The PDK used here is ASAP7 with modified .lib files: the timing, capacitance and power values were changed, while the .lef, .gds and wire RC files are unchanged. All results below are for the modified .lib, and differ from what the original PDK gives.

[src/rtl/cmps_seq_pkg.sv]
// Shared definitions for the CMPS string-compare sequencer:
// state encoding, REP prefix codes, flag bit positions and operand sizes.
package cmps_seq_pkg;

  typedef enum logic [2:0] {
    IDLE   = 3'd0,
    CHECK  = 3'd1,
    RD_SRC = 3'd2,
    RD_DST = 3'd3,
    CMP    = 3'd4,
    FIN    = 3'd5
  } state_t;

  // rep_mode encodings; 2'b11 behaves like REP_NONE
  localparam logic [1:0] REP_NONE = 2'b00;
  localparam logic [1:0] REPE     = 2'b01;
  localparam logic [1:0] REPNE    = 2'b10;

  // bit positions inside the {OF,SF,ZF,AF,PF,CF} flag vector
  localparam int FLAG_CF   = 0;
  localparam int FLAG_PF   = 1;
  localparam int FLAG_AF   = 2;
  localparam int FLAG_ZF   = 3;
  localparam int FLAG_SF   = 4;
  localparam int FLAG_OF   = 5;
  localparam int NUM_FLAGS = 6;

  // op_size encodings; 2'd3 behaves like SZ_DWORD
  localparam logic [1:0] SZ_BYTE  = 2'd0;
  localparam logic [1:0] SZ_WORD  = 2'd1;
  localparam logic [1:0] SZ_DWORD = 2'd2;

  function automatic logic is_rep(input logic [1:0] mode);
    return (mode == REPE) || (mode == REPNE);
  endfunction

endpackage

[src/rtl/cmps_ptr_step.sv]
// Pointer step for ESI/EDI: +/-1, +/-2 or +/-4 depending on operand size
// and the direction flag. Result is an AW-bit two's-complement delta.
module cmps_ptr_step
  import cmps_seq_pkg::*;
#(
  parameter int AW = 32
) (
  input  logic [1:0]    op_size,
  input  logic          df,
  output logic [AW-1:0] delta
);

  logic [AW-1:0] mag;

  // size selects the magnitude, DF selects the sign
  always_comb begin
    mag   = AW'(4);
    delta = '0;
    case (op_size)
      SZ_BYTE: mag = AW'(1);
      SZ_WORD: mag = AW'(2);
      default: mag = AW'(4);
    endcase
    delta = df ? (~mag + AW'(1)) : mag;
  end

endmodule

[src/rtl/cmps_seq.sv]
// CMPS / REPE CMPS / REPNE CMPS execute-stage sequencer.
// Reads [ESI] then [EDI], hands both to the ALU, consumes the flags and
// steps ESI/EDI/ECX once per iteration while stalling the pipeline.
// Optional feature macro: CMPS_SEQ_INTR_WINDOW_EN adds an interrupt window
// between REP iterations (intr_pending in, done_partial out).
//
//   state  | meaning
//   -------+-----------------------------------------------------------
//   IDLE   | waiting for start; registers latched on start
//   CHECK  | REP count test (and interrupt window when enabled)
//   RD_SRC | read [ESI] into mem_out_latched
//   RD_DST | read [EDI] into mem_out
//   CMP    | take ALU flags, commit ESI/EDI(/ECX), decide termination
//   FIN    | done pulse, back to IDLE
module cmps_seq
  import cmps_seq_pkg::*;
#(
  parameter int AW = 32,
  parameter int DW = 32
) (
  input  logic                 clk,
  input  logic                 rst,
  input  logic                 start,
  input  logic                 flush,
  input  logic [1:0]           rep_mode,
  input  logic [1:0]           op_size,
  input  logic                 df,
  input  logic [AW-1:0]        esi_in,
  input  logic [AW-1:0]        edi_in,
  input  logic [AW-1:0]        ecx_in,
  output logic                 mem_rd_req,
  output logic [AW-1:0]        mem_rd_addr,
  output logic [1:0]           mem_rd_size,
  input  logic                 mem_rd_ready,
  input  logic [DW-1:0]        mem_rd_data,
  output logic [DW-1:0]        mem_out_latched,
  output logic [DW-1:0]        mem_out,
  input  logic [NUM_FLAGS-1:0] cmps_flags,
`ifdef CMPS_SEQ_INTR_WINDOW_EN
  input  logic                 intr_pending,
  output logic                 done_partial,
`endif
  output logic [AW-1:0]        esi_out,
  output logic [AW-1:0]        edi_out,
  output logic [AW-1:0]        ecx_out,
  output logic                 ld_esi,
  output logic                 ld_edi,
  output logic                 ld_ecx,
  output logic                 ld_flags,
  output logic [NUM_FLAGS-1:0] flags_out,
  output logic                 busy,
  output logic                 done
);

  state_t state, state_nxt;

  // operation context latched at start
  logic [1:0]    rep_q;
  logic [1:0]    size_q;
  logic          df_q;
  // working pointers used for addressing the next iteration
  logic [AW-1:0] esi_q, edi_q, ecx_q;
  // architectural values last committed in CMP
  logic [AW-1:0] esi_hold, edi_hold, ecx_hold;

  logic [AW-1:0] delta;
  logic [AW-1:0] esi_nxt, edi_nxt, ecx_nxt;
  logic          rep_active;
  logic          cnt_zero;
  logic          start_take;
  logic          cmp_commit;
  logic          zf;
  logic          terminate;

`ifdef CMPS_SEQ_INTR_WINDOW_EN
  logic first_q;
  logic partial_q;
  logic take_intr;
`endif

  cmps_ptr_step #(.AW(AW)) u_step (
    .op_size (size_q),
    .df      (df_q),
    .delta   (delta)
  );

  assign esi_nxt    = esi_q + delta;
  assign edi_nxt    = edi_q + delta;
  assign ecx_nxt    = ecx_q - AW'(1);
  assign rep_active = is_rep(rep_q);
  assign cnt_zero   = (ecx_q == '0);
  assign start_take = (state == IDLE) && start && !flush;
  // a flush in CMP drops the whole iteration: no loads, no pointer update
  assign cmp_commit = (state == CMP) && !flush;
  assign zf         = cmps_flags[FLAG_ZF];

  // REP ends on exhausted count or on the ZF condition of the prefix
  always_comb begin
    terminate = 1'b0;
    if (!rep_active) begin
      terminate = 1'b1;
    end else if (ecx_nxt == '0) begin
      terminate = 1'b1;
    end else if ((rep_q == REPE) && !zf) begin
      terminate = 1'b1;
    end else if ((rep_q == REPNE) && zf) begin
      terminate = 1'b1;
    end
  end

`ifdef CMPS_SEQ_INTR_WINDOW_EN
  // interrupts are only taken between iterations, never before the first
  assign take_intr = (state == CHECK) && !(rep_active && cnt_zero)
                     && intr_pending && !first_q;
`endif

  // state register
  always_ff @(posedge clk or posedge rst) begin
    if (rst) begin
      state <= IDLE;
    end else begin
      state <= state_nxt;
    end
  end

  // next-state decode
  always_comb begin
    state_nxt = state;
    case (state)
      IDLE: begin
        if (start) state_nxt = CHECK;
      end
      CHECK: begin
        if (rep_active && cnt_zero) begin
          state_nxt = FIN;
`ifdef CMPS_SEQ_INTR_WINDOW_EN
        end else if (take_intr) begin
          state_nxt = FIN;
`endif
        end else begin
          state_nxt = RD_SRC;
        end
      end
      RD_SRC: begin
        if (mem_rd_ready) state_nxt = RD_DST;
      end
      RD_DST: begin
        if (mem_rd_ready) state_nxt = CMP;
      end
      CMP: begin
        state_nxt = terminate ? FIN : CHECK;
      end
      FIN: begin
        state_nxt = IDLE;
      end
      default: begin
        state_nxt = IDLE;
      end
    endcase
    if (flush) state_nxt = IDLE;
  end

  // operand capture, context latch and per-iteration commit
  always_ff @(posedge clk or posedge rst) begin
    if (rst) begin
      rep_q           <= REP_NONE;
      size_q          <= SZ_BYTE;
      df_q            <= 1'b0;
      esi_q           <= '0;
      edi_q           <= '0;
      ecx_q           <= '0;
      esi_hold        <= '0;
      edi_hold        <= '0;
      ecx_hold        <= '0;
      mem_out_latched <= '0;
      mem_out         <= '0;
      flags_out       <= '0;
    end else begin
      if (start_take) begin
        rep_q  <= rep_mode;
        size_q <= op_size;
        df_q   <= df;
        esi_q  <= esi_in;
        edi_q  <= edi_in;
        ecx_q  <= ecx_in;
      end
      if ((state == RD_SRC) && mem_rd_ready && !flush) begin
        mem_out_latched <= mem_rd_data;
      end
      if ((state == RD_DST) && mem_rd_ready && !flush) begin
        mem_out <= mem_rd_data;
      end
      if (cmp_commit) begin
        esi_q     <= esi_nxt;
        edi_q     <= edi_nxt;
        esi_hold  <= esi_nxt;
        edi_hold  <= edi_nxt;
        flags_out <= cmps_flags;
        if (rep_active) begin
          ecx_q    <= ecx_nxt;
          ecx_hold <= ecx_nxt;
        end
      end
    end
  end

`ifdef CMPS_SEQ_INTR_WINDOW_EN
  // tracks the first iteration and whether we left early for an interrupt
  always_ff @(posedge clk or posedge rst) begin
    if (rst) begin
      first_q   <= 1'b0;
      partial_q <= 1'b0;
    end else begin
      if (start_take) begin
        first_q   <= 1'b1;
        partial_q <= 1'b0;
      end else begin
        if (cmp_commit) first_q <= 1'b0;
        if (take_intr && !flush) partial_q <= 1'b1;
      end
    end
  end

  assign done_partial = (state == FIN) && !flush && partial_q;
`endif

  // outputs; the new pointer values are shown combinationally in CMP so
  // they line up with their ld_* pulses
  always_comb begin
    mem_rd_req  = !flush && ((state == RD_SRC) || (state == RD_DST));
    mem_rd_addr = '0;
    if (state == RD_SRC) mem_rd_addr = esi_q;
    if (state == RD_DST) mem_rd_addr = edi_q;
    mem_rd_size = size_q;
    ld_esi      = cmp_commit;
    ld_edi      = cmp_commit;
    ld_flags    = cmp_commit;
    ld_ecx      = cmp_commit && rep_active;
    esi_out     = cmp_commit ? esi_nxt : esi_hold;
    edi_out     = cmp_commit ? edi_nxt : edi_hold;
    ecx_out     = (cmp_commit && rep_active) ? ecx_nxt : ecx_hold;
    busy        = (state != IDLE);
    done        = (state == FIN) && !flush;
  end

endmodule

[config.mk]
export PLATFORM = asap7
export DESIGN_NAME = cmps_seq
export DESIGN_NICKNAME = d
export VERILOG_FILES = /design/src/rtl/cmps_seq_pkg.sv /design/src/rtl/cmps_ptr_step.sv /design/src/rtl/cmps_seq.sv
export SDC_FILE = /design/constraint.sdc
export NUM_CORES = 1
export LEC_CHECK = 0
export BUFFER_PORTS_ARGS = -buffer_cell BUFx2_ASAP7_75t_R
export CAP_MARGIN = 20
export CORE_MARGIN = 0.75
export CORE_UTILIZATION = 40
export CORNER = WC
export CTS_CLUSTER_DIAMETER = 10
export DETAILED_ROUTE_END_ITERATION = 7
export GPL_TIMING_DRIVEN = 0
export SYNTH_ARGS = -nofsm -noshare
export SYNTH_HDL_FRONTEND = slang
export SYNTH_SLANG_ARGS = --single-unit
export WC_NLDM_LIB_FILES = /design/modified/asap7sc7p5t_AO_RVT_SS_nldm_211120.lib /design/modified/asap7sc7p5t_INVBUF_RVT_SS_nldm_220122.lib /design/modified/asap7sc7p5t_OA_RVT_SS_nldm_211120.lib /design/modified/asap7sc7p5t_SIMPLE_RVT_SS_nldm_211120.lib /design/modified/asap7sc7p5t_SEQ_RVT_SS_nldm_220123.lib
[constraint.sdc]
# times in ps, capacitances in fF
create_clock -name clk -period 1855 [get_ports clk]
set_input_delay 185.5 -clock clk [delete_from_list [all_inputs] [get_ports clk]]
set_output_delay 185.5 -clock clk [all_outputs]
set_load 1 [all_outputs]
[asap7_excerpts/config.mk]
# Some lines of asap7/config.mk
# A value set with ?= is a default, which the design's own settings replace.
export DONT_USE_CELLS          = *x1p*_ASAP7* *xp*_ASAP7*
export DONT_USE_CELLS          += SDF* ICG*
export IO_PLACER_H             ?= M4
export IO_PLACER_V             ?= M5
export PLACE_DENSITY ?= 0.60
export MIN_ROUTING_LAYER       ?= M2
export MIN_CLK_ROUTING_LAYER   ?= M4
export MAX_ROUTING_LAYER       ?= M7
[asap7_excerpts/tech.lef]
# Some lines of asap7/lef/asap7_tech_1x_201209.lef
LAYER M1
  TYPE ROUTING ;
  DIRECTION VERTICAL ;
  PITCH 0.036 ;
  WIDTH 0.018 ;
END M1
LAYER M2
  TYPE ROUTING ;
  DIRECTION HORIZONTAL ;
  WIDTH 0.018 ;
  PITCH 0.045 0.036 ;
END M2
LAYER M3
  TYPE ROUTING ;
  DIRECTION VERTICAL ;
  PITCH 0.036 ;
  WIDTH 0.018 ;
END M3
LAYER M4
  TYPE ROUTING ;
  DIRECTION HORIZONTAL ;
  PITCH 0.048 ;
  WIDTH 0.024 ;
END M4
LAYER M5
  TYPE ROUTING ;
  DIRECTION VERTICAL ;
  PITCH 0.048 ;
  WIDTH 0.024 ;
END M5
LAYER M6
  TYPE ROUTING ;
  DIRECTION HORIZONTAL ;
  PITCH 0.064 ;
  WIDTH 0.032 ;
END M6
LAYER M7
  TYPE ROUTING ;
  DIRECTION VERTICAL ;
  PITCH 0.064 ;
  WIDTH 0.032 ;
  TYPE ROUTING ;
  DIRECTION VERTICAL ;
END M7
# Some lines of asap7/lef/asap7sc7p5t_28_R_1x_220121a.lef
SITE asap7sc7p5t
  CLASS CORE ;
  SIZE 0.054 BY 0.270 ;
END asap7sc7p5t
[asap7_excerpts/setRC.tcl]
# Some lines of asap7/setRC.tcl
# kohm/um and fF/um, for estimates until the routed wires are extracted.
set_layer_rc -layer M2 -resistance 4.62311E-02 -capacitance 1.84542E-01
set_layer_rc -layer M3 -resistance 3.63251E-02 -capacitance 1.53955E-01
set_layer_rc -layer M4 -resistance 2.03083E-02 -capacitance 1.89434E-01
set_layer_rc -layer M5 -resistance 1.93005E-02 -capacitance 1.71593E-01
set_layer_rc -layer M6 -resistance 1.18619E-02 -capacitance 1.76146E-01
set_layer_rc -layer M7 -resistance 1.25311E-02 -capacitance 1.47030E-01
set_wire_rc -signal -resistance 3.23151E-02 -capacitance 1.73323E-01
set_wire_rc -clock -resistance 5.13971E-02 -capacitance 1.44549E-01
[asap7_excerpts/modified/cells.lib]
/* modified .lib (not the original values) */
/* Excerpt of the modified library that the flow read. Cells: for some kinds of gate, the type with
   the most instances after synthesis of the first run. It also covers part of the worst setup path
   after synthesis of the first run. Delay tables are given for some arcs of that path, cut to the
   rows and columns near its slews and loads. Where several tables fit an arc's edges, the slowest
   sets its delay; tables that set no delay on this path are left out. The other tables are samples,
   cut to their first index points. Units and nominal conditions, the same in each file, are given
   once. Other cells, attributes and tables are omitted. */
/* /design/modified/asap7sc7p5t_AO_RVT_SS_nldm_211120.lib (modified) */
library (asap7sc7p5t_AO_RVT_SS_nldm_211120) {
  delay_model : table_lookup;
  capacitive_load_unit (1,ff);
  leakage_power_unit : "1pW";
  time_unit : "1ps";
  voltage_unit : "1V";
  input_threshold_pct_fall : 50;
  input_threshold_pct_rise : 50;
  nom_voltage : 0.63;
  output_threshold_pct_fall : 50;
  output_threshold_pct_rise : 50;
  slew_lower_threshold_pct_fall : 10;
  slew_lower_threshold_pct_rise : 10;
  slew_upper_threshold_pct_fall : 90;
  slew_upper_threshold_pct_rise : 90;
  lu_table_template (delay_template_7x7_x1) {
    variable_1 : input_net_transition;
    variable_2 : total_output_net_capacitance;
  }
  cell (AO21x1_ASAP7_75t_R) {
    area : 0.08748;
    leakage_power () {
      value : 1579.61;
    }
    pin (Y) {
      direction : output;
      function : "(A1 * A2) + (B)";
      timing () {
        related_pin : "B";
        timing_sense : positive_unate;
        timing_type : combinational;
        when : "(!A1 * A2)";
        cell_fall (delay_template_7x7_x1) {
          index_1 ("20, 40, 80");
          index_2 ("1.44, 2.88");
          values ( \
            "28.8597, 34.6513", \
            "32.2973, 38.1075", \
            "37.5013, 43.5587" \
          );
        }
      }
    }
    pin (A1) {
      direction : input;
      capacitance : 0.535086;
      rise_capacitance : 0.535086;
      fall_capacitance : 0.527342;
    }
    pin (A2) {
      direction : input;
      capacitance : 0.549382;
      rise_capacitance : 0.549135;
      fall_capacitance : 0.549382;
    }
    pin (B) {
      direction : input;
      capacitance : 0.550307;
      rise_capacitance : 0.546355;
      fall_capacitance : 0.550307;
    }
  }
}
/* /design/modified/asap7sc7p5t_INVBUF_RVT_SS_nldm_220122.lib (modified) */
library (asap7sc7p5t_INVBUF_RVT_SS_nldm_211120) {
  lu_table_template (delay_template_7x7_x1) {
    variable_1 : input_net_transition;
    variable_2 : total_output_net_capacitance;
  }
  cell (BUFx2_ASAP7_75t_R) {
    area : 0.0729;
    leakage_power () {
      value : 2451.67;
    }
    pin (Y) {
      direction : output;
      function : "A";
      timing () {
        related_pin : "A";
        timing_sense : positive_unate;
        timing_type : combinational;
        cell_rise (delay_template_7x7_x1) {
          index_1 ("40, 80");
          index_2 ("2.88, 5.76");
          values ( \
            "57.9543, 71.3107", \
            "72.2244, 85.7557" \
          );
        }
      }
    }
    pin (A) {
      direction : input;
      capacitance : 0.460915;
      rise_capacitance : 0.460915;
      fall_capacitance : 0.460801;
    }
  }
  cell (INVx1_ASAP7_75t_R) {
    area : 0.04374;
    leakage_power () {
      value : 1131.45;
    }
    pin (Y) {
      direction : output;
      function : "!A";
    }
    pin (A) {
      direction : input;
      capacitance : 0.526677;
      rise_capacitance : 0.526677;
      fall_capacitance : 0.526082;
    }
  }
  cell (INVx2_ASAP7_75t_R) {
    area : 0.05832;
    pin (Y) {
      direction : output;
      function : "!A";
      timing () {
        related_pin : "A";
        timing_sense : negative_unate;
        timing_type : combinational;
        cell_rise (delay_template_7x7_x1) {
          index_1 ("20, 40, 80, 160");
          index_2 ("1.44, 2.88, 5.76");
          values ( \
            "19.3362, 25.9809, 38.4161", \
            "25.5991, 34.8975, 48.4604", \
            "33.818, 46.7001, 65.7983", \
            "44.2668, 61.7995, 88.3792" \
          );
        }
      }
    }
    pin (A) {
      direction : input;
      capacitance : 1.00952;
      rise_capacitance : 1.00952;
      fall_capacitance : 1.00796;
    }
  }
}
/* /design/modified/asap7sc7p5t_OA_RVT_SS_nldm_211120.lib (modified) */
library (asap7sc7p5t_OA_RVT_SS_nldm_211120) {
  lu_table_template (delay_template_7x7_x1) {
    variable_1 : input_net_transition;
    variable_2 : total_output_net_capacitance;
  }
  power_lut_template (power_template_7x7_x1) {
    variable_1 : input_transition_time;
    variable_2 : total_output_net_capacitance;
  }
  cell (OA21x2_ASAP7_75t_R) {
    area : 0.10206;
    leakage_power () {
      value : 2146.28;
    }
    pin (Y) {
      direction : output;
      function : "(A1 * B) + (A2 * B)";
      internal_power () {
        related_pin : "B";
        when : "(!A1 * A2)";
        rise_power (power_template_7x7_x1) {
          index_1 ("5, 10, 20");
          index_2 ("1.44, 2.88");
          values ( \
            "0.0936047, 0.0977167", \
            "0.092295, 0.0962622", \
            "0.090083, 0.0936754" \
          );
        }
      }
    }
    pin (A1) {
      direction : input;
      capacitance : 0.482225;
      rise_capacitance : 0.477831;
      fall_capacitance : 0.482225;
    }
    pin (A2) {
      direction : input;
      capacitance : 0.510349;
      rise_capacitance : 0.510349;
      fall_capacitance : 0.509616;
    }
    pin (B) {
      direction : input;
      capacitance : 0.499712;
      rise_capacitance : 0.499712;
      fall_capacitance : 0.494014;
    }
  }
  cell (OA31x2_ASAP7_75t_R) {
    area : 0.2187;
    pin (Y) {
      direction : output;
      function : "(A1 * B1) + (A2 * B1) + (A3 * B1)";
      timing () {
        related_pin : "A2";
        timing_sense : positive_unate;
        timing_type : combinational;
        cell_fall (delay_template_7x7_x1) {
          index_1 ("20, 40");
          index_2 ("1.44, 2.88, 5.76");
          values ( \
            "49.9386, 56.7114, 67.7221", \
            "55.3012, 61.988, 72.9989" \
          );
        }
      }
    }
    pin (A1) {
      direction : input;
      capacitance : 0.771881;
      rise_capacitance : 0.762527;
      fall_capacitance : 0.771881;
    }
    pin (A2) {
      direction : input;
      capacitance : 0.775884;
      rise_capacitance : 0.768698;
      fall_capacitance : 0.775884;
    }
    pin (A3) {
      direction : input;
      capacitance : 0.943845;
      rise_capacitance : 0.943845;
      fall_capacitance : 0.940893;
    }
    pin (B1) {
      direction : input;
      capacitance : 0.438189;
      rise_capacitance : 0.438189;
      fall_capacitance : 0.43283;
    }
  }
}
/* /design/modified/asap7sc7p5t_SIMPLE_RVT_SS_nldm_211120.lib (modified) */
library (asap7sc7p5t_SIMPLE_RVT_SS_nldm_211120) {
  lu_table_template (delay_template_7x7_x1) {
    variable_1 : input_net_transition;
    variable_2 : total_output_net_capacitance;
  }
  power_lut_template (power_template_7x7_x1) {
    variable_1 : input_transition_time;
    variable_2 : total_output_net_capacitance;
  }
  cell (AND2x2_ASAP7_75t_R) {
    area : 0.08748;
    leakage_power () {
      value : 2348.8;
    }
    pin (Y) {
      direction : output;
      function : "(A * B)";
      timing () {
        related_pin : "A";
        timing_sense : positive_unate;
        timing_type : combinational;
        cell_rise (delay_template_7x7_x1) {
          index_1 ("5, 10");
          index_2 ("1.44, 2.88");
          values ( \
            "26.3484, 31.6315", \
            "27.6761, 32.9567" \
          );
        }
      }
    }
    pin (A) {
      direction : input;
      capacitance : 0.313247;
      rise_capacitance : 0.313247;
      fall_capacitance : 0.306008;
    }
    pin (B) {
      direction : input;
      capacitance : 0.343272;
      rise_capacitance : 0.342922;
      fall_capacitance : 0.343272;
    }
  }
  cell (FAx1_ASAP7_75t_R) {
    area : 0.20412;
    leakage_power () {
      value : 4311.11;
    }
    pin (CON) {
      direction : output;
      function : "(!A * !B) + (!A * !CI) + (!B * !CI)";
      timing () {
        related_pin : "B";
        timing_sense : negative_unate;
        timing_type : combinational;
        when : "(A * !CI)";
        cell_fall (delay_template_7x7_x1) {
          index_1 ("20, 40, 80");
          index_2 ("1.44, 2.88");
          values ( \
            "46.9778, 64.7205", \
            "56.3785, 74.319", \
            "74.0143, 93.7213" \
          );
        }
      }
    }
    pin (SN) {
      direction : output;
      function : "(A * B * !CI) + (A * !B * CI) + (!A * B * CI) + (!A * !B * !CI)";
    }
    pin (A) {
      direction : input;
      capacitance : 1.73186;
      rise_capacitance : 1.73186;
      fall_capacitance : 1.72846;
    }
    pin (B) {
      direction : input;
      capacitance : 1.89496;
      rise_capacitance : 1.89391;
      fall_capacitance : 1.89496;
    }
    pin (CI) {
      direction : input;
      capacitance : 1.43798;
      rise_capacitance : 1.43325;
      fall_capacitance : 1.43798;
    }
  }
  cell (NAND2x1_ASAP7_75t_R) {
    area : 0.08748;
    leakage_power () {
      value : 1336.07;
    }
    pin (Y) {
      direction : output;
      function : "(!A) + (!B)";
      timing () {
        related_pin : "A";
        timing_sense : negative_unate;
        timing_type : combinational;
        cell_rise (delay_template_7x7_x1) {
          index_1 ("5, 10");
          index_2 ("0.72, 1.44, 2.88");
          values ( \
            "13.1337, 17.2982, 25.4518", \
            "14.5763, 18.7766, 26.964" \
          );
        }
      }
    }
    pin (A) {
      direction : input;
      capacitance : 0.887903;
      rise_capacitance : 0.887903;
      fall_capacitance : 0.856723;
    }
    pin (B) {
      direction : input;
      capacitance : 0.887466;
      rise_capacitance : 0.887378;
      fall_capacitance : 0.887466;
    }
  }
  cell (NOR2x1_ASAP7_75t_R) {
    area : 0.08748;
    leakage_power () {
      value : 1271.38;
    }
    pin (Y) {
      direction : output;
      function : "(!A * !B)";
      timing () {
        related_pin : "A";
        timing_sense : negative_unate;
        timing_type : combinational;
        cell_rise (delay_template_7x7_x1) {
          index_1 ("5, 10");
          index_2 ("0.72, 1.44, 2.88");
          values ( \
            "16.8731, 22.4997, 33.6301", \
            "18.8479, 24.5163, 35.6925" \
          );
        }
      }
    }
    pin (A) {
      direction : input;
      capacitance : 0.968411;
      rise_capacitance : 0.940485;
      fall_capacitance : 0.968411;
    }
    pin (B) {
      direction : input;
      capacitance : 0.984324;
      rise_capacitance : 0.984324;
      fall_capacitance : 0.982549;
    }
  }
  cell (OR3x1_ASAP7_75t_R) {
    area : 0.08748;
    leakage_power () {
      value : 1105.6;
    }
    pin (Y) {
      direction : output;
      function : "(A) + (B) + (C)";
      timing () {
        related_pin : "A";
        timing_sense : positive_unate;
        timing_type : combinational;
        cell_rise (delay_template_7x7_x1) {
          index_1 ("5, 10");
          index_2 ("0.72, 1.44");
          values ( \
            "15.9782, 20.026", \
            "17.4267, 21.4944" \
          );
        }
      }
    }
    pin (A) {
      direction : input;
      capacitance : 0.549179;
      rise_capacitance : 0.549179;
      fall_capacitance : 0.548439;
    }
    pin (B) {
      direction : input;
      capacitance : 0.510903;
      rise_capacitance : 0.504309;
      fall_capacitance : 0.510903;
    }
    pin (C) {
      direction : input;
      capacitance : 0.511424;
      rise_capacitance : 0.50249;
      fall_capacitance : 0.511424;
    }
  }
  cell (TIEHIx1_ASAP7_75t_R) {
    area : 0.04374;
    leakage_power () {
      value : 1.61378;
    }
    pin (H) {
      direction : output;
      function : "1";
    }
  }
  cell (XNOR2x2_ASAP7_75t_R) {
    area : 0.16038;
    leakage_power () {
      value : 4099.95;
    }
    pin (Y) {
      direction : output;
      function : "(A * B) + (!A * !B)";
      timing () {
        related_pin : "B";
        timing_sense : negative_unate;
        timing_type : combinational;
        when : "!A";
        cell_rise (delay_template_7x7_x1) {
          index_1 ("5, 10, 20");
          index_2 ("1.44, 2.88");
          values ( \
            "52.3808, 58.8185", \
            "53.8968, 60.3389", \
            "57.5405, 63.9727" \
          );
        }
      }
      internal_power () {
        related_pin : "B";
        when : "!A";
        rise_power (power_template_7x7_x1) {
          index_1 ("5, 10");
          index_2 ("1.44, 2.88");
          values ( \
            "0.265679, 0.26947", \
            "0.263248, 0.266959" \
          );
        }
      }
    }
    pin (A) {
      direction : input;
      capacitance : 0.649578;
      rise_capacitance : 0.648991;
      fall_capacitance : 0.649578;
    }
    pin (B) {
      direction : input;
      capacitance : 0.61833;
      rise_capacitance : 0.61833;
      fall_capacitance : 0.557027;
    }
  }
}
/* /design/modified/asap7sc7p5t_SEQ_RVT_SS_nldm_220123.lib (modified) */
library (asap7sc7p5t_SEQ_RVT_SS_nldm_220123) {
  lu_table_template (delay_template_7x7) {
    variable_1 : input_net_transition;
    variable_2 : total_output_net_capacitance;
  }
  power_lut_template (passive_power_template_7x1) {
    variable_1 : input_transition_time;
  }
  cell (DFFASRHQNx1_ASAP7_75t_R) {
    area : 0.37908;
    leakage_power () {
      value : 5285.79;
    }
    pin (QN) {
      direction : output;
      function : "IQN";
      timing () {
        related_pin : "CLK";
        timing_sense : non_unate;
        timing_type : rising_edge;
        cell_fall (delay_template_7x7) {
          index_1 ("5, 10");
          index_2 ("1.44, 2.88");
          values ( \
            "121.99, 141.296", \
            "124.51, 143.82" \
          );
        }
      }
    }
    pin (CLK) {
      direction : input;
      capacitance : 0.312467;
      rise_capacitance : 0.312467;
      fall_capacitance : 0.312045;
      internal_power () {
        when : "(!D * !RESETN * !SETN * !QN)";
        rise_power (passive_power_template_7x1) {
          index_1 ("5, 10, 20");
          values ( \
            "0.188919, 0.187519, 0.185303" \
          );
        }
      }
    }
    pin (D) {
      direction : input;
      capacitance : 0.380024;
      rise_capacitance : 0.380024;
      fall_capacitance : 0.375619;
    }
    pin (RESETN) {
      direction : input;
      capacitance : 0.506898;
      rise_capacitance : 0.506898;
      fall_capacitance : 0.504768;
    }
    pin (SETN) {
      direction : input;
      capacitance : 0.739015;
      rise_capacitance : 0.739015;
      fall_capacitance : 0.738648;
    }
    ff (IQN,IQNN) {
      clear : "!SETN";
      clocked_on : "CLK";
      next_state : "!D";
      preset : "!RESETN";
    }
  }
}
(results with the modified .lib)
# --- Word level (Yosys, flattened, before mapping) ---
# Index checks and enable logic that the tools add are counted.
word_totals:
  register_bits: 270
  latchBits: 0
  ramBits: 0
  mem_bits_ro: 0
  in_bits: 144
  output_inout_bits: 207
  elab_cells: 79
  memories: 0
op_classes:
  add_sub_neg: 4
  mul: 0
  div: 0
  order_cmp: 0
  n_eq_ne: 11
  shift: 0
  muxes: 25
  n_bitwise: 1
  reduce_logical: 25
ops:
  columns: ["cell", "count"]
  rows:
  - ["2-to-1 mux 32 bit", 13]
  - ["adder 32 bit", 2]
  - ["zero test 32 bit", 2]
  - ["adder 32 x 1 -> 32 bit (second input constant)", 1]
  - ["inverter 3 -> 32 bit", 1]
  - ["subtractor 32 x 1 -> 32 bit (second input constant)", 1]
  - ["2-to-1 mux 3 bit", 6]
  - ["case mux 3 bit (5 select lines)", 1]
  - ["logical AND 1 bit", 13]
  - ["inequality test 3 bit (second input constant)", 3]
  - ["== test 3 x 2 -> 1 bit (second input constant)", 2]
  - ["== test 3 bit (second input constant)", 2]
  - ["case mux 3 bit (2 select lines)", 1]
  - ["== test 2 x 1 -> 1 bit (second input constant)", 2]
  - ["2-to-1 mux 1 bit", 4]
  - ["== test 3 x 1 -> 1 bit (second input constant)", 1]
  - ["zero test 3 bit", 1]
  - ["AND reduction 3 bit", 1]
  - ["nonzero test 3 bit", 1]
  - ["== test 2 bit (second input constant)", 1]
  - ["zero test 1 bit", 2]
  - ["zero test 2 bit", 1]
  - ["logical OR 1 bit", 2]
  - ["AND reduction 2 bit", 1]
  - ["nonzero test 2 bit", 1]

# --- Depth between registers and ports, before layout ---
# Gate-level depths: netlist of the first run.
depth:
  depth_word: 9
  mapped_depth: 14
  ltp_nobuf: 11

# --- By module ---
# From an unflattened synthesis of the first run, not the netlist that was laid out.
unflattened:
  cells_unflattened: 1821
  area_unflattened_um2: 256.491
by_module_without_submodules:
  columns: ["module", "n_inst", "cells_per_inst", "area_per_inst_um2", "seq_area_each_um2"]
  rows:
  - ["cmps_seq", 1, 1788, 254.013, 102.352]
  - ["cmps_ptr_step", 1, 33, 2.479, 0.000]

# --- Worst setup path after synthesis of the first run ---
# OpenSTA, ideal clock, no wires.
synth_timing:
  kind: "reg2out"
  from: "register df_q"
  to: "output port esi_out[16]"
  arrival_ps: 919.6
  required_time_ps: 1669.5
  path_slack_ps: 750.0
  path_stages_with_launch: 14
  path_buffers: 3
  cell_sequence: "DFFASRHQNx1 > INVx2 > BUFx2 > BUFx3 > BUFx2 > OA21x2 > FAx1 > MAJx2 > OA31x2 > AO21x1 > OA21x2 > XNOR2x2 > XNOR2x2 > OA21x2"
synth_between:
  elab_chain_cells: 3
synth_lines:
  columns: ["element", "line_no", "source"]
  rows:
  - ["from (decl)", "cmps_seq.sv:60", "logic df_q;"]
  - ["from (signal assigned)", "cmps_seq.sv:168", "df_q <= 1'b0;"]
  - ["from (signal assigned)", "cmps_seq.sv:182", "df_q <= df;"]
  - ["2-to-1 mux 32 bit", "cmps_ptr_step.sv:24", "delta = df ? (~mag + AW'(1)) : mag;"]
  - ["adder 32 bit", "cmps_seq.sv:87", "assign esi_nxt = esi_q + delta;"]
  - ["2-to-1 mux 32 bit", "cmps_seq.sv:239", "esi_out = cmp_commit ? esi_nxt : esi_hold;"]
  - ["to (decl)", "cmps_seq.sv:43", "output logic [AW-1:0] esi_out,"]
# Every way passes these cells.

# --- Worst setup path in the final report of the first run ---
# Same ends and word-level chain as after synthesis.

# --- Use of the excerpt's cells after synthesis of the first run ---
synth_cells_by_type:
  columns: ["cell_type", "count", "area_um2"]
  rows:
  - ["DFFASRHQNx1", 270, 102.352]
  - ["NAND2x1", 183, 16.009]
  - ["OA21x2", 173, 17.656]
  - ["INVx1", 166, 7.261]
  - ["BUFx2", 144, 10.498]
  - ["AO21x1", 124, 10.848]
  - ["XNOR2x2", 102, 16.359]
  - ["AND2x2", 62, 5.424]
  - ["NOR2x1", 62, 5.424]
  - ["OR3x1", 47, 4.112]
  - ["OA31x2", 5, 1.094]
  - ["INVx2", 3, 0.175]
  - ["FAx1", 2, 0.408]
  - ["TIEHIx1", 1, 0.044]
  - ["other types (36)", 527, 63.948]
  - ["total", 1871, 261.609]

# --- Cell delays on the worst setup path before layout of the first run ---
# OpenSTA, ideal clock, no wires.
synth_path_start:
  kind: "reg2out"
  launch_clk_at_ps: 0.0
synth_path_arcs:
  columns: ["cell_type", "arc", "edges", "in_slew_ps", "fanout", "output_load_fF", "arc_delay_ps", "out_arrival_ps"]
  rows:
  - ["DFFASRHQNx1", "CLK to QN", "rise to fall", 0.0, 4, 2.31, 131.1, 131.1]
  - ["INVx2", "A to Y", "fall to rise", 73.5, 4, 2.40, 40.7, 171.8]
  - ["BUFx2", "A to Y", "rise to rise", 49.2, 10, 4.75, 69.9, 241.8]
  - ["BUFx3", "A to Y", "rise to rise", 55.1, 10, 5.97, 67.0, 308.8]
  - ["BUFx2", "A to Y", "rise to rise", 48.6, 10, 5.53, 73.4, 382.1]
  - ["OA21x2", "A1 to Y", "rise to rise", 62.4, 2, 3.79, 70.7, 452.8]
  - ["FAx1", "B to CON", "rise to fall", 45.1, 4, 2.23, 68.5, 521.4]
  - ["MAJx2", "C to Y", "fall to fall", 91.8, 4, 2.87, 93.3, 614.7]
  - ["OA31x2", "A2 to Y", "fall to fall", 38.7, 2, 1.10, 53.4, 668.1]
  - ["AO21x1", "B to Y", "fall to fall", 23.6, 3, 1.46, 29.6, 697.6]
  - ["OA21x2", "A1 to Y", "fall to fall", 17.0, 2, 1.04, 47.2, 744.8]
  - ["XNOR2x2", "B to Y", "fall to rise", 19.8, 3, 1.69, 58.6, 803.4]
  - ["XNOR2x2", "B to Y", "rise to fall", 27.5, 1, 0.51, 66.9, 870.3]
  - ["OA21x2", "A2 to Y", "fall to fall", 17.8, 2, 1.38, 49.3, 919.6]
synth_path_end:
  arrival_ps: 919.6
  required_time_ps: 1669.5
  path_slack_ps: 749.9

(results with the modified .lib)
==> impl_metrics.py, run 1 <==
metrics = {
    "clock_network": {
        "cts_tree": "built",
        "cts_setup_buffers": 0,
        "ctsHtreeMaxLevel": 1,
        "cts-hold-fix-buffers": 0,
        "cts_sinks": 270,
        "cts_resized": 0,
        "clkTransAtPathRegs_ps": 30,
        "cts_buffer_depth": 3,
        "cts_inserted_buffers": 23,
        "cts_root_buf": "BUFx8",
        "clk_latency_ps": 194,
    },
    "synthesis": {
        "syn_area_um2": 262,
        "synth_comb_area_leader": "compound AO/OA/AOI/OAI gates",
        "ys_seq_area_frac": 0.391,
        "async_flop_share": 1.00,
        "avgSynthCellArea_um2": 0.140,
        "yosysWarnings": 1,
        "synthSimpleGateAreaFrac": 0.195,
        "ys_types": 50,
        "yosys.area_share.xor_xnor": 0.0833,
        "synth-adder-area-share": 0.00256,
        "synth-seq-cells": 270,
        "synth_compound_area_frac": 0.248,
        "synthCells": 1871,
        "ys.flop_type": "DFFASRHQNx1",
    },
    "die": {
        "fp.dieH_um": 27.1,
        "std_cell_rows": 94,
        "num_io_pins": 351,
        "die_w_um": 27.1,
        "start_util": 0.404,
        "core_area_um2": 648,
        "die_area_um2": 733,
    },
    "timing": {
        "slew_headroom": 0.425,
        "worst_slack_ps": 303,
        "worstMarginPinSlew_ps": 184,
        "finalCriticalPeriod_ps": 1552,
        "setup_viol": 0,
        "rsz0062_at_grt": "false",
        "fin_skew_ps": 18.4,
        "fmax_mhz": 644,
        "finalCritPeriodShare": 0.837,
        "finalHoldViolCount": 0,
        "fin_setup_tns_ps": 0,
        "drv_slew": 0,
    },
    "hold_path": {
        "min_path_type": "primary input to flop",
    },
    "layout": {
        "antenna_cells": 0,
        "finalInstanceArea_um2": 319,
        "fin_util": 0.492,
        "layout_common_cells": "BUFx2 (495), DFFASRHQNx1 (270), TIEHIx1 (270)",
        "fill_cells": 3466,
        "finalNetCount": 2669,
        "layout_commonest_cell": "BUFx2",
        "final_layout_size_suffix_gt1_frac": 0.409,
        "syn2layout_area_growth_pct": 21.8,
    },
    "pwr": {
        "power.total_mw": 0.823,
        "irDropWorstVdd_uv": 843,
        "power_density_nw_per_um2": 2580,
        "p_leak_nw": 3760,
    },
    "routing": {
        "drt_first_pass_iters": 4,
        "drtAntennaViolNets": 0,
        "wl_per_cell_um": 3.13,
        "drc": 0,
        "viasPerCell": 8.05,
        "vias": 22300,
        "drt_iter0_markers": 514,
        "drt-total-wl_mm": 8.70,
    },
    "grt": {
        "track_usage": 0.138,
        "grt_pass1_wl_mm": 12.3,
        "grt_overflow": 0,
        "grt_max_degree": 38,
        "grt_pass1_vias": 19100,
    },
    "setup_path": {
        "cp.arrival_ps": 1366,
        "cp-end-kind": "output pin",
        "critPathRequiredTime_ps": 1670,
        "critPathMaxFanout": 10,
        "startpoint_type": "flop",
        "critical_path_class": "flop to output pin",
    },
    "placement": {
        "globalplace.congestion": 0.623,
        "post_dp_cell_area_um2": 308,
        "place_hpwl_mm": 6.65,
        "io_buffers": 350,
        "dp_slack_ps": 532,
    },
    "outcome": {
        "status": "finished, final reports clean",
    },
    "flow_run": {
        "max-cap-violations": 0,
    },
}
[state kept, by name, summed over array words and instances, names as in the netlist]
signal,count
ecx_hold,32
edi_q,32
df_q,1
mem_out,32
ecx_q,32
esi_q,32
rep_q,2
mem_rd_size,2
flags_out,6
mem_out_latched,32
edi_hold,32
esi_hold,32
state,3
[worst paths after layout]
check / startpoint / end / slack, ps / depth (start not counted)
max reg2reg: df_q / edi_q[18] / 681 / 14
max in group asynchronous: rst / ecx_q[4] / 1550 / 5
min reg2reg: edi_hold[21] / edi_hold[21] / 96 / 1
max: df_q / esi_out[16] / 303 / 14
min in group asynchronous: rst / mem_out[17] / 13 / 2
min: edi_in[6] / edi_q[6] / 12 / 2
[cell usage after synthesis (34+ instances only)]
| cell type | instances | area share |
|---|---|---|
| DFFASRHQNx1 | 270 | 0.39 |
| NAND2x1 | 183 | 0.061 |
| OA21x2 | 173 | 0.067 |
| INVx1 | 166 | 0.028 |
| BUFx2 | 144 | 0.040 |
| AO21x1 | 124 | 0.041 |
| XNOR2x2 | 102 | 0.063 |
| AND2x2 | 62 | 0.021 |
| NOR2x1 | 62 | 0.021 |
| OAI21x1 | 54 | 0.024 |
| AOI21x1 | 50 | 0.022 |
| OR3x1 | 47 | 0.016 |
| AND4x1 | 46 | 0.018 |
| AND3x1 | 44 | 0.015 |
| OAI22x1 | 35 | 0.020 |
| OA211x2 | 34 | 0.015 |
[report_power, final]
part | internal (mW) | leakage [nW] | total, mW | switching (mW)
Clock | 0.0609 | 273 | 0.113 | 0.0517
Combinational | 0.201 | 2550 | 0.456 | 0.252
Sequential | 0.208 | 938 | 0.254 | 0.0457
Total | 0.470 | 3760 | 0.823 | 0.350
[routing by layer]
layer	global-route usage	up-vias	wire length (µm)
M3	0.256	1953	3900
M2	0.337	12600	3240
M4	0.0482	306	1170
M7	0	-	1
M6	0	2	7
M5	0.0381	10	376
M1	-	7500	-
[per-stage QoR]
stage	hold slack (ps)	cells
6_report	11.9	2776
2_1_floorplan	97.4	2140
5_1_grt	0.352	2776
3_5_place_dp	96.5	2734
3_3_place_gp	96.3	2726
4_1_cts	3.46	2776
[worst max-delay path, stage by stage, from the launching register on]
cell	delay [ps]
DFFASRHQNx1	157
INVx2	46
BUFx2	97
BUFx3	103
BUFx2	116
OA21x2	89
FAx1	86
MAJx2	102
OA31x2	56
AO21x1	35
OA21x2	53
XNOR2x2	63
XNOR2x2	70
OA21x2	48
BUFx2	45
[final cells by class]
cell class                 instances  area [µm²]  share of cell area
buffer                           172        13.2              0.0413
sequential                       270         102               0.321
tap                              236        6.88              0.0216
tie                              270        11.8              0.0371
timing repair buffer             358        28.0              0.0877
inverter                         171        7.64              0.0240
clock buffer                      28        8.18              0.0257
clock inverter                    14        2.30             0.00723
multi-input combinational       1257         138               0.434
[cells by family (layout without fill, tap and decap cells)]
group	count (synthesis)	count (layout)
AND/OR/NAND/NOR	548	548
AO/OA/AOI/OAI	570	570
buffers and inverters	343	743
flip-flops	270	270
adder cells (fa/ha/maj)	4	4
other	1	270
XOR/XNOR	135	135
Power figures use the tool's default switching activity.
==> run 2, diff against run 1 <==
Clock period 1855 ps to 1405 ps, I/O delays scaled along.
(results with the modified .lib)
==> run 2 against run 1 <==
Worst hold slack got worse by 3.0 ps. Cell area rose by 1.7%. Worst setup slack got worse by 210 ps. Core utilization rose by 0.85 points. First-iteration DRC count increased by 9.7%. Critical path depth is 2 lower. Largest power group unchanged.
==> impl_metrics.py, run 2 (synthesis results as in run 1) <==
metrics = {
    "outcome": {
        "status": "finished, final reports clean",
    },
    "grt": {
        "grt_max_degree": 54,
        "track_usage": 0.138,
        "grt_pass1_wl_mm": 12.3,
        "m4_usage": 0.0458,
        "grt_util_m2": 0.341,
        "grt-busiest-layer": "M2",
        "grt_pass1_vias": 19500,
        "grt_overflow": 0,
        "globalRoutem3Util": 0.260,
    },
    "timing": {
        "finalHoldViolCount": 0,
        "slew_headroom": 0.370,
        "fmax_mhz": 765,
        "fin_skew_ps": 17.0,
        "worstMarginPinSlew_ps": 202,
        "setup_viol": 0,
        "fin_setup_tns_ps": 0,
        "rsz0062_at_grt": "false",
        "finalCritPeriodShare": 0.930,
        "finalCriticalPeriod_ps": 1307,
        "drv_slew": 0,
    },
    "clock_network": {
        "clk_latency_ps": 189,
        "cts_sinks": 270,
        "clkTransAtPathRegs_ps": 28,
        "cts_buffer_depth": 3,
        "cts_root_buf": "BUFx8",
        "cts_inserted_buffers": 21,
        "ctsHtreeMaxLevel": 1,
        "cts_tree": "built",
    },
    "die": {
        "num_io_pins": 351,
        "die_w_um": 27.1,
        "fp.dieH_um": 27.1,
        "std_cell_rows": 94,
        "start_util": 0.404,
        "die_area_um2": 733,
        "core_area_um2": 648,
    },
    "pwr": {
        "power_density_nw_per_um2": 3320,
        "irDropWorstVdd_uv": 940,
        "p_leak_nw": 3840,
        "power.total_mw": 1.08,
    },
    "placement": {
        "io_buffers": 350,
        "place_inst": 2731,
        "place_hpwl_mm": 6.61,
        "globalplace.congestion": 0.623,
    },
    "routing": {
        "drtAntennaViolNets": 0,
        "drt-total-wl_mm": 8.71,
        "wl_m2_mm": 3.32,
        "drt_first_pass_iters": 7,
        "drc": 0,
        "viasPerCell": 7.88,
        "wl_per_cell_um": 3.04,
        "dr_wl_m4_mm": 1.13,
        "vias": 22600,
        "wl_m3_mm": 3.93,
        "drt_iter0_markers": 564,
    },
    "layout": {
        "final-seq-area_um2": 102,
        "fill_cells": 3520,
        "final_layout_size_suffix_gt1_frac": 0.429,
        "syn2layout_area_growth_pct": 23.9,
        "fin_util": 0.500,
        "finalNetCount": 2762,
        "fin_cells": 2863,
        "antenna_cells": 0,
        "layout_common_cells": "BUFx2 (590), DFFASRHQNx1 (270), TIEHIx1 (270)",
        "layout_commonest_cell": "BUFx2",
        "multi_input_area_um2": 138,
    },
    "setup_path": {
        "regToRegSetupSlack_ps": 430,
        "cp-endpoint": "edi_out[16]",
        "crit_start": "df_q",
        "critPathMaxFanout": 19,
        "rr_endpoint": "edi_q[18]",
        "startpoint_type": "flop",
        "critical_path_class": "flop to output pin",
        "worstRegToRegCells": 12,
        "critPathRequiredTime_ps": 1265,
        "cp.arrival_ps": 1167,
        "r2r_start": "df_q",
        "cp-end-kind": "output pin",
    },
    "hold_path": {
        "holdPathStages": 4,
        "min_path_type": "primary input to flop",
    },
    "flow_run": {
        "max-cap-violations": 0,
    },
}
run 2: cell count changes in the layout (fill, tap and decap cells not counted), moves of 2 or more:
cell | previous run | this run
BUFx12f | 2 | 0
BUFx16f | 26 | 20
BUFx2 | 495 | 590
BUFx24 | 2 | 6
run 2: power breakdown:
part / total, mW / internal [mW] / switching [mW]
Combinational: 0.603 / 0.268 / 0.332
Sequential: 0.336 / 0.274 / 0.0606
Clock: 0.137 / 0.0749 / 0.0617
run 2: how the worst min path moves through the flow:
stage,startpoint,to,slack (ps)
finish,edi_in[28],edi_q[28],9
global route,edi_in[28],edi_q[28],0.5
CTS,df,df_q,0.3
detailed placement,edi_hold[24],edi_hold[24],97
global placement,edi_hold[21],edi_hold[21],96
floorplan,ecx_hold[14],ecx_hold[14],97
run 2: timing repair:
item / 4_1_cts / 5_1_grt
hold buffers: 91 / 7
hold endpoints to repair: 158 / 7
gates resized for setup: 3 / 0
setup buffers: 0 / 2
setup endpoints to repair: 20 / 7
pin swaps: 0 / 0
run 2: final cells by class:
type	count	share of cell area
inverters	171	0.0237
tie cells	270	0.0364
clock inverters	9	0.00468
plain buffers	170	0.0402
flip-flops and latches	270	0.316
multi-input cells	1257	0.427
clock buffers	25	0.0237
repair buffers	455	0.107
well taps	236	0.0212
run 2: per-layer routing:
| layer | up-vias | share of wire |
|---|---|---|
| M6 | 0 | 0.00011 |
| M1 | 7682 | - |
| M5 | 6 | 0.038 |
| M3 | 1872 | 0.45 |
| M4 | 319 | 0.13 |
| M7 | - | 0 |
| M2 | 12700 | 0.38 |
run 2: critical path: stages (launching register included):
cell and delay [ps]:
DFFASRHQNx1 164, INVx3 61, BUFx4f 96, OA21x2 84, FAx1 83, MAJx2 98, OA21x2 55, AO21x1 36
OA21x2 53, XNOR2x2 63, XNOR2x2 77, OA21x2 52, BUFx2 45
run 2: stage by stage:
stage	cell area (µm²)	setup WS, ps	hold slack [ps]
floorplan	273	345	97.4
global placement	306	132	96.2
detailed placement	308	123	96.6
CTS	324	8.64	0.293
global route	324	44.7	0.467
finish	324	97.8	8.84
